File: src/rtl/uart_pe.sv
`default_nettype none
// ============================================================================
//  Module      : uart_pe
//  Description : Full-duplex UART with configurable word length, parity and
//                stop bits; 3-sample majority-voted receiver.
//  Revision    : 1.0 - initial release
// ============================================================================
module uart_pe #(
   parameter int BIT_LEN      = 7,
   parameter int CLKS_PER_BIT = 8,
   parameter int PARITY_MODE  = 1,
   parameter int STOP_BITS    = 1
) (
   input  logic               clk,
   input  logic               rst,
   input  logic               tx_start,
   input  logic [BIT_LEN-1:0] tx_data_in,
   output logic               tx_channel_out,
   output logic               tx_busy,
   input  logic               rx_channel_in,
   output logic [BIT_LEN-1:0] rx_data_out,
   output logic               rx_out_vaild,
   output logic               rx_busy,
   output logic               rx_parity_err,
   output logic               rx_frame_err
);

   localparam int c_CW = $clog2(CLKS_PER_BIT);
   localparam int c_IW = $clog2(BIT_LEN);
   localparam logic [c_CW-1:0] c_CNT_LAST = c_CW'(CLKS_PER_BIT - 1);
   localparam logic [c_CW-1:0] c_S0       = c_CW'(CLKS_PER_BIT / 2 - 1);
   localparam logic [c_CW-1:0] c_S1       = c_CW'(CLKS_PER_BIT / 2);
   localparam logic [c_CW-1:0] c_S2       = c_CW'(CLKS_PER_BIT / 2 + 1);
   localparam logic [c_IW-1:0] c_IDX_LAST = c_IW'(BIT_LEN - 1);
   localparam logic c_PAR_EN    = (PARITY_MODE != 0);
   localparam logic c_ODD       = (PARITY_MODE == 2);
   localparam logic c_STOP_LAST = (STOP_BITS == 2);

   typedef enum logic [2:0] {
      S_IDLE   = 3'd0,
      S_START  = 3'd1,
      S_DATA   = 3'd2,
      S_PARITY = 3'd3,
      S_STOP   = 3'd4
   } state_t;

   // ------------------------------------------------------------------ TX
   state_t              r_tx_state, w_tx_nxt;
   logic [c_CW-1:0]     r_tx_cnt, w_tx_cnt_nxt;
   logic [c_IW-1:0]     r_tx_idx, w_tx_idx_nxt;
   logic                r_tx_stop, w_tx_stop_nxt;
   logic [BIT_LEN-1:0]  r_tx_data;
   logic                r_tx_line, w_tx_line, w_tx_load, w_tx_cnt_end;

   always_ff @(posedge clk or posedge rst) begin
      if (rst) begin
         r_tx_state <= S_IDLE;
         r_tx_cnt   <= '0;
         r_tx_idx   <= '0;
         r_tx_stop  <= 1'b0;
         r_tx_data  <= '0;
         r_tx_line  <= 1'b1;
      end else begin
         r_tx_state <= w_tx_nxt;
         r_tx_cnt   <= w_tx_cnt_nxt;
         r_tx_idx   <= w_tx_idx_nxt;
         r_tx_stop  <= w_tx_stop_nxt;
         r_tx_line  <= w_tx_line;
         if (w_tx_load) r_tx_data <= tx_data_in;
      end
   end

   always_comb begin
      w_tx_nxt      = r_tx_state;
      w_tx_cnt_nxt  = r_tx_cnt;
      w_tx_idx_nxt  = r_tx_idx;
      w_tx_stop_nxt = r_tx_stop;
      w_tx_load     = 1'b0;
      w_tx_cnt_end  = (r_tx_cnt == c_CNT_LAST);
      if (r_tx_state != S_IDLE)
         w_tx_cnt_nxt = w_tx_cnt_end ? '0 : r_tx_cnt + 1'b1;
      case (r_tx_state)
         S_IDLE: begin
            if (tx_start) begin
               w_tx_nxt     = S_START;
               w_tx_load    = 1'b1;
               w_tx_cnt_nxt = '0;
            end
         end
         S_START: begin
            if (w_tx_cnt_end) begin
               w_tx_nxt     = S_DATA;
               w_tx_idx_nxt = '0;
            end
         end
         S_DATA: begin
            if (w_tx_cnt_end) begin
               if (r_tx_idx == c_IDX_LAST) begin
                  w_tx_idx_nxt  = '0;
                  w_tx_stop_nxt = 1'b0;
                  w_tx_nxt      = c_PAR_EN ? S_PARITY : S_STOP;
               end else begin
                  w_tx_idx_nxt = r_tx_idx + 1'b1;
               end
            end
         end
         S_PARITY: begin
            if (w_tx_cnt_end) begin
               w_tx_nxt      = S_STOP;
               w_tx_stop_nxt = 1'b0;
            end
         end
         S_STOP: begin
            if (w_tx_cnt_end) begin
               if (r_tx_stop == c_STOP_LAST) w_tx_nxt = S_IDLE;
               else                          w_tx_stop_nxt = 1'b1;
            end
         end
         default: w_tx_nxt = S_IDLE;
      endcase
      // Line level is decoded from the next state so it is registered in step
      case (w_tx_nxt)
         S_START:  w_tx_line = 1'b0;
         S_DATA:   w_tx_line = r_tx_data[w_tx_idx_nxt];
         S_PARITY: w_tx_line = (^r_tx_data) ^ c_ODD;
         default:  w_tx_line = 1'b1;
      endcase
   end

   assign tx_channel_out = r_tx_line;
   assign tx_busy        = (r_tx_state != S_IDLE);

   // ------------------------------------------------------------------ RX
   state_t              r_rx_state, w_rx_nxt;
   logic                r_rx_meta, r_rx_sync, r_rx_prev;
   logic [c_CW-1:0]     r_rx_cnt;
   logic [c_IW-1:0]     r_rx_idx;
   logic                r_rx_stop, r_rx_s0, r_rx_s1, r_rx_par, r_rx_facc;
   logic [BIT_LEN-1:0]  r_rx_shift, r_rx_data;
   logic                r_rx_valid, r_rx_perr, r_rx_ferr;
   logic                w_rx_cnt_end, w_rx_vote, w_rx_vote_now, w_rx_perr;

   assign w_rx_cnt_end  = (r_rx_cnt == c_CNT_LAST);
   assign w_rx_vote     = (r_rx_s0 & r_rx_s1) | (r_rx_s0 & r_rx_sync) | (r_rx_s1 & r_rx_sync);
   assign w_rx_vote_now = (r_rx_cnt == c_S2) && (r_rx_state != S_IDLE);
   assign w_rx_perr     = c_PAR_EN & ((^r_rx_shift) ^ r_rx_par ^ c_ODD);

   always_comb begin
      w_rx_nxt = r_rx_state;
      case (r_rx_state)
         S_IDLE:   if (r_rx_prev && !r_rx_sync) w_rx_nxt = S_START;
         S_START: begin
            if (w_rx_vote_now && w_rx_vote) w_rx_nxt = S_IDLE;
            else if (w_rx_cnt_end)          w_rx_nxt = S_DATA;
         end
         S_DATA: begin
            if (w_rx_cnt_end && (r_rx_idx == c_IDX_LAST))
               w_rx_nxt = c_PAR_EN ? S_PARITY : S_STOP;
         end
         S_PARITY: if (w_rx_cnt_end) w_rx_nxt = S_STOP;
         S_STOP:   if (w_rx_vote_now && (r_rx_stop == c_STOP_LAST)) w_rx_nxt = S_IDLE;
         default:  w_rx_nxt = S_IDLE;
      endcase
   end

   // Synchronizer resets low so a line already low at reset release is not
   // mistaken for a start edge; only a genuine high-to-low transition counts.
   always_ff @(posedge clk or posedge rst) begin
      if (rst) begin
         r_rx_meta  <= 1'b0;
         r_rx_sync  <= 1'b0;
         r_rx_prev  <= 1'b0;
         r_rx_state <= S_IDLE;
         r_rx_cnt   <= '0;
         r_rx_idx   <= '0;
         r_rx_stop  <= 1'b0;
         r_rx_s0    <= 1'b1;
         r_rx_s1    <= 1'b1;
         r_rx_par   <= 1'b0;
         r_rx_facc  <= 1'b0;
         r_rx_shift <= '0;
         r_rx_data  <= '0;
         r_rx_valid <= 1'b0;
         r_rx_perr  <= 1'b0;
         r_rx_ferr  <= 1'b0;
      end else begin
         r_rx_meta  <= rx_channel_in;
         r_rx_sync  <= r_rx_meta;
         r_rx_prev  <= r_rx_sync;
         r_rx_state <= w_rx_nxt;
         if (r_rx_state == S_IDLE || w_rx_cnt_end) r_rx_cnt <= '0;
         else                                      r_rx_cnt <= r_rx_cnt + 1'b1;
         if (r_rx_cnt == c_S0) r_rx_s0 <= r_rx_sync;
         if (r_rx_cnt == c_S1) r_rx_s1 <= r_rx_sync;
         if (r_rx_state != S_STOP) r_rx_stop <= 1'b0;
         else if (w_rx_cnt_end)    r_rx_stop <= 1'b1;
         if (r_rx_state != S_DATA) r_rx_idx <= '0;
         else if (w_rx_cnt_end)    r_rx_idx <= (r_rx_idx == c_IDX_LAST) ? '0 : r_rx_idx + 1'b1;
         if (w_rx_vote_now) begin
            case (r_rx_state)
               S_START: begin
                  if (!w_rx_vote) begin
                     r_rx_valid <= 1'b0;
                     r_rx_perr  <= 1'b0;
                     r_rx_ferr  <= 1'b0;
                     r_rx_facc  <= 1'b0;
                  end
               end
               S_DATA:   r_rx_shift[r_rx_idx] <= w_rx_vote;
               S_PARITY: r_rx_par <= w_rx_vote;
               S_STOP: begin
                  if (!w_rx_vote) r_rx_facc <= 1'b1;
                  if (r_rx_stop == c_STOP_LAST) begin
                     r_rx_data  <= r_rx_shift;
                     r_rx_perr  <= w_rx_perr;
                     r_rx_ferr  <= r_rx_facc | ~w_rx_vote;
                     r_rx_valid <= ~(w_rx_perr | r_rx_facc | ~w_rx_vote);
                  end
               end
               default: ;
            endcase
         end
      end
   end

   assign rx_data_out   = r_rx_data;
   assign rx_out_vaild  = r_rx_valid;
   assign rx_parity_err = r_rx_perr;
   assign rx_frame_err  = r_rx_ferr;
   assign rx_busy       = (r_rx_state != S_IDLE);

endmodule
`default_nettype wire

File: config.mk
export PLATFORM = asap7
export DESIGN_NAME = uart_pe
export DESIGN_NICKNAME = d
export VERILOG_FILES = /design/src/rtl/uart_pe.sv
export SDC_FILE = /design/constraint.sdc
export NUM_CORES = 1
export LEC_CHECK = 0
export BUFFER_PORTS_ARGS = -buffer_cell BUFx3_ASAP7_75t_R
export CORE_MARGIN = 1.2
export CORE_UTILIZATION = 51
export CORNER = BC
export DETAILED_ROUTE_END_ITERATION = 8
export GPL_TIMING_DRIVEN = 0
export PLACE_DENSITY = 0.7
export SLEW_MARGIN = 20
export SYNTH_ARGS = -nofsm -noshare
export SYNTH_HDL_FRONTEND = slang
export SYNTH_SLANG_ARGS = --single-unit
File: constraint.sdc
# times in ps, capacitances in fF
create_clock -name clk -period 260 [get_ports clk]
set_clock_uncertainty 15 [all_clocks]
set_input_delay 26 -clock clk [delete_from_list [all_inputs] [get_ports clk]]
set_output_delay 26 -clock clk [all_outputs]
set_load 3 [all_outputs]
# [After elaboration in Yosys (flattened, before gate mapping)]
# Index checks and enable logic that the tools add are counted.
[classes] n_lt_le_gt_ge=3 div=0 add_sub_neg=4 n_reduce_logical=25 n_mul=0 bitwise_logic=12 mux=52 eq_ne=32 shifts=0
[ops] op="$mux 3" count=24
[ops] op="$pmux 3 s5" count=2
[ops] op="$eq 3x3->1 const B" count=8
[ops] op="$ne 2x2->1 const B" count=11
[ops] op="$eq 3x2->1 const B" count=7
[ops] op="$mux 1" count=16
[ops] op="$reduce_xor 7->1" count=2
[ops] op="$add 3x1->3 const B" count=4
[ops] op="$reduce_and 5->1" count=2
[ops] op="$eq 3x1->1 const B" count=3
[ops] op="$reduce_bool 3->1" count=3
[ops] op="$lt 3x4->1 const B" count=2
[ops] op="$pmux 1 s2" count=4
[ops] op="$reduce_and 4->1" count=2
[ops] op="$bwmux 7" count=1
[ops] op="$logic_and 1x1->1" count=6
[ops] op="$logic_not 3->1" count=2
[ops] op="$ne 3x3->1 const B" count=2
[ops] op="$pmux 1 s3" count=2
[ops] op="$pmux 3 s2" count=1
[ops] op="$reduce_bool 2->1" count=3
[ops] op="$or 1x1->1" count=5
[ops] op="$reduce_and 2->1" count=2
[ops] op="$and 1x1->1" count=3
[ops] op="9 further kinds" count=11
[totals] latch_bits=0 output_inout_bits=13 rom_bits=0 ramBits=0 register_bits=52 mem_count=0

# [Depth between registers and ports, before layout]
[logic_depth] ltp_word=8 mapped_depth=9

# [Least setup slack after synthesis]
# OpenSTA, ideal clock, no wires.
[synth_path] path_kind="reg2reg" start="reg r_tx_cnt[0]" end="reg r_tx_line (netlist: tx_channel_out)" setup_time_ps=14.8 t_arrival_ps=209.7 slack_ps=20.5 path_stages_with_launch=7 synth_period_minus_slack_ps=239.5 path_cell_list="DFFASRHQNx1 OR3x2 OR5x1 OA221x2 NAND3x1 AND4x1 AO221x2"
[synth_between] elab_chain_len=6 word_cells_on_any_way=15 cone_classes="eq/ne (4); mux (11)"
[synth_rtl] item="from (decl)" line="49" text="logic [c_CW-1:0] r_tx_cnt, w_tx_cnt_nxt;"
[synth_rtl] item="from (signal assigned)" line="65" text="r_tx_cnt <= w_tx_cnt_nxt;"
[synth_rtl] item="$eq 3x3->1 (*)" line="79" text="w_tx_cnt_end = (r_tx_cnt == c_CNT_LAST);"
[synth_rtl] item="$mux 3, on equally long branches" line="97, 91"
[synth_rtl] item="$pmux 3 s2" line="82" text="case (r_tx_state)"
[synth_rtl] item="$bmux 1 s3" line="124" text="S_DATA: w_tx_line = r_tx_data[w_tx_idx_nxt];"
[synth_rtl] item="$mux 1 (implied by the code)" line="124"
[synth_rtl] item="$pmux 1 s3 (*)" line="122" text="case (w_tx_nxt)"
[synth_rtl] item="named net w_tx_line" line="53" text="logic r_tx_line, w_tx_line, w_tx_load, w_tx_cnt_end;"
[synth_rtl] item="to (signal assigned)" line="68" text="r_tx_line <= w_tx_line;"
[synth_rtl] item="to (decl)" line="53"
# Mark *: on every way through the listed nets, which the timed path passes. The rest lies on a longest branch. The select of a mux whose other input is x is not followed.
# A chain may end at the register's enable or synchronous reset.

# [Final worst setup path]
# Ends and elaborated chain as after synthesis.

==> flow_metrics.py <==
metrics = {
    "logic_synthesis": {
        "yosysSeqAreaShare": 0.470,
        "synth_area_leaders": "DFFASRHQNx1 (47%), OA21x2 (6.7%), INVx1 (4.9%)",
        "yosys_warnings": 1,
        "synth_most_common_cell": "DFFASRHQNx1",
        "syn_area_um2": 41.1,
        "avgSynthCellArea_um2": 0.142,
        "ys.flop_type": "DFFASRHQNx1",
        "yosys_register_bits": 51,
        "synth_top_area_frac": 0.470,
        "netlist_instances": 290,
        "synth_top_area_cell": "DFFASRHQNx1",
        "ys_types": 34,
        "ys_async_sr_fraction": 1.00,
        "ys_top_cells_by_count": "DFFASRHQNx1 (51), INVx1 (46), OA21x2 (27)",
    },
    "cts": {
        "root_buffer": "BUFx2",
        "clkSlewWorstSetupHoldPaths_ps": 33,
        "cts_buffers": 5,
        "clock_sinks": 51,
        "postCtsSetupBuffers": 0,
        "insertion_delay_ps": 42,
        "clk_path_buf_depth": 2,
        "h-tree-depth": 2,
        "cts_tree": "built",
    },
    "setup_path": {
        "path_class": "flip-flop to flip-flop",
        "arrival_ps": 271,
        "cpPeakStageDelay_ps": 63,
        "cp-end-kind": "flip-flop",
        "required_ps": 277,
        "r2r_slack_ps": 6,
        "start_kind": "flip-flop",
        "worstReg2RegStart": "r_tx_cnt[0]",
        "critPathMaxFanout": 8,
        "r2r_end": "tx_channel_out",
        "worst_path_max_delay_cell": "DFFASRHQNx1",
        "path_cells": "OR3x2 > OR5x1 > OA221x2 > NAND3x1 > AND4x1 > AO221x2",
        "reg2reg_depth": 6,
    },
    "timing": {
        "maxSlewHeadroom": 0.467,
        "min_period_ps": 254,
        "setup_viol": 0,
        "grt_setup_unrepaired": "no",
        "hold_viol_final": 3,
        "tightest_slew_ps": 171,
        "final.period_utilization": 0.977,
        "tns_ps": 0,
        "fmax_mhz": 3940,
        "timing.hold.ws_ps": -0.462,
        "slew_violations": 0,
    },
    "pwr": {
        "internal-power_mw": 0.902,
        "power.switching_mw": 0.550,
        "p_clk_frac": 0.113,
        "power.total_mw": 1.45,
        "ir_worst_vdd_uv": 6660,
        "p_sw_frac": 0.379,
        "seqPwrFrac": 0.321,
        "power.leakage_nw": 25.1,
        "power.share.combinational": 0.565,
        "powerDensity_nw_per_um2": 29200,
    },
    "detailed_routing": {
        "wl_per_cell_um": 1.41,
        "drc": 0,
        "dr.pass1.iters": 4,
        "routed_wl_um": 648,
        "drt-initial-drc-count": 68,
        "vias": 2757,
        "ant_nets": 0,
        "viasPerCell": 6.02,
    },
    "floorplan": {
        "rows": 32,
        "start_util": 0.534,
        "dieWidth_um": 11.4,
        "dieHeight_um": 11.4,
        "die_area_um2": 129,
        "pin_count": 24,
        "core_um2": 77.0,
    },
    "finish": {
        "final_cells": 458,
        "syn_to_final_growth_pct": 20.9,
        "final_core_util": 0.646,
        "nets": 404,
        "n_antenna_cell": 0,
        "layout-drive-gt1-share": 0.338,
    },
    "flow_run": {
        "drv_cap": 0,
    },
    "place": {
        "gp_congestion": 0.536,
        "dp_hpwl_um": 458,
        "dpl.cell_count": 427,
        "io_buffers": 23,
    },
    "outcome": {
        "violations": "hold timing",
        "status": "complete, but fails checks",
    },
    "global_route": {
        "grt_pass1_wl_um": 1140,
        "grt_max_degree": 52,
        "grt_overflow": 0,
        "grt_usage": 0.0671,
        "grt_pass1_vias": 2549,
    },
    "worst_hold_path": {
        "min_path_type": "primary input to asynchronous set/reset pin",
    },
}
==> registers in the layout, summed over array words and instances (netlist names), 3 cells and up <==
| signal | flops |
|---|---|
| r_rx_shift | 7 |
| r_tx_data | 7 |
| rx_data_out | 7 |
| r_rx_cnt | 3 |
| r_rx_idx | 3 |
| r_rx_state | 3 |
| r_tx_cnt | 3 |
| r_tx_idx | 3 |
| r_tx_state | 3 |
==> cell families after synthesis <==
family / Yosys count / share of synthesized area
compound gates: 63 / 0.163
other cells: 1 / 0.00106
simple gates: 100 / 0.230
buf+inv: 59 / 0.0741
fa+ha+maj: 1 / 0.00319
flops: 51 / 0.470
xor+xnor: 15 / 0.0585
==> area by class of cell <==
cell class / count / area, um2
buffer: 12 / 0.962
multi-input combinational: 179 / 18.7
clock inverter: 1 / 0.0729
clock buffer: 7 / 0.773
tap: 64 / 1.87
sequential: 51 / 19.3
timing repair buffer: 46 / 3.69
inverter: 47 / 2.10
fill: 440 / 27.3
tie: 51 / 2.23
==> worst max path at each step <==
stage / start / end / depth (start not counted)
floorplan: r_tx_cnt[0] / tx_channel_out / 6
global placement: r_tx_cnt[0] / tx_channel_out / 6
detailed placement: r_tx_cnt[0] / tx_channel_out / 6
CTS: r_tx_cnt[0] / tx_channel_out / 6
global route: r_tx_cnt[0] / tx_channel_out / 6
finish: r_tx_cnt[0] / tx_channel_out / 6
==> power groups by stage <==
stage / Sequential [mW] / Combinational [mW] / Clock (mW)
after detailed placement: 0.476 / 0.799 / 0
after global routing: 0.474 / 0.859 / 0.176
after CTS: 0.467 / 0.822 / 0.170
after floorplan: 0.468 / 0.701 / 0
final: 0.467 / 0.821 / 0.165
after global placement: 0.475 / 0.793 / 0
==> per-stage QoR <==
stage	worst slack, ps	hold slack (ps)	area, um2
2_1_floorplan	20.5	1.03	43.3
6_report	6.03	-0.462	49.7
4_1_cts	7.38	1.81	49.7
3_3_place_gp	12.5	11.2	47.2
3_5_place_dp	11.2	11.3	47.2
5_1_grt	0.123	0.803	49.7
==> critical path, delay by kind of cell, from the launching register on <==
kind	cells	cell delay (ps)
simple gates	4	113
flops	1	63
compound gates	2	50
==> placed cells by master, fill, tap and decap left out, drive strengths merged, types with 2 or more instances in the layout <==
cell       instances
AND2              13
AND3              17
AND4               3
AND5               3
AO21              17
AO32               2
AOI21              7
BUF               65
DFFASRHQN         51
INV               48
NAND2             22
NAND3              2
NOR2               6
NOR3               3
OA21              27
OA211              3
OAI21              2
OAI22              2
OR3               21
OR4                6
OR5                3
TIEHI             51
XNOR2             12
XOR2               3
==> metal layers <==
metal,vias to the layer above,track usage,routed length [um]
M4,13,0.0200,47
M6,0,0,0
M2,1517,0.161,272
M7,-,0,0
M5,0,0.0184,12
M3,106,0.129,315
M1,1121,-,-
==> timing repair <==
item,CTS,global route
resized for setup,0,0
hold endpoints to repair,9,0
hold buffers,23,0
No activity file was read; power rests on OpenSTA's default activity.
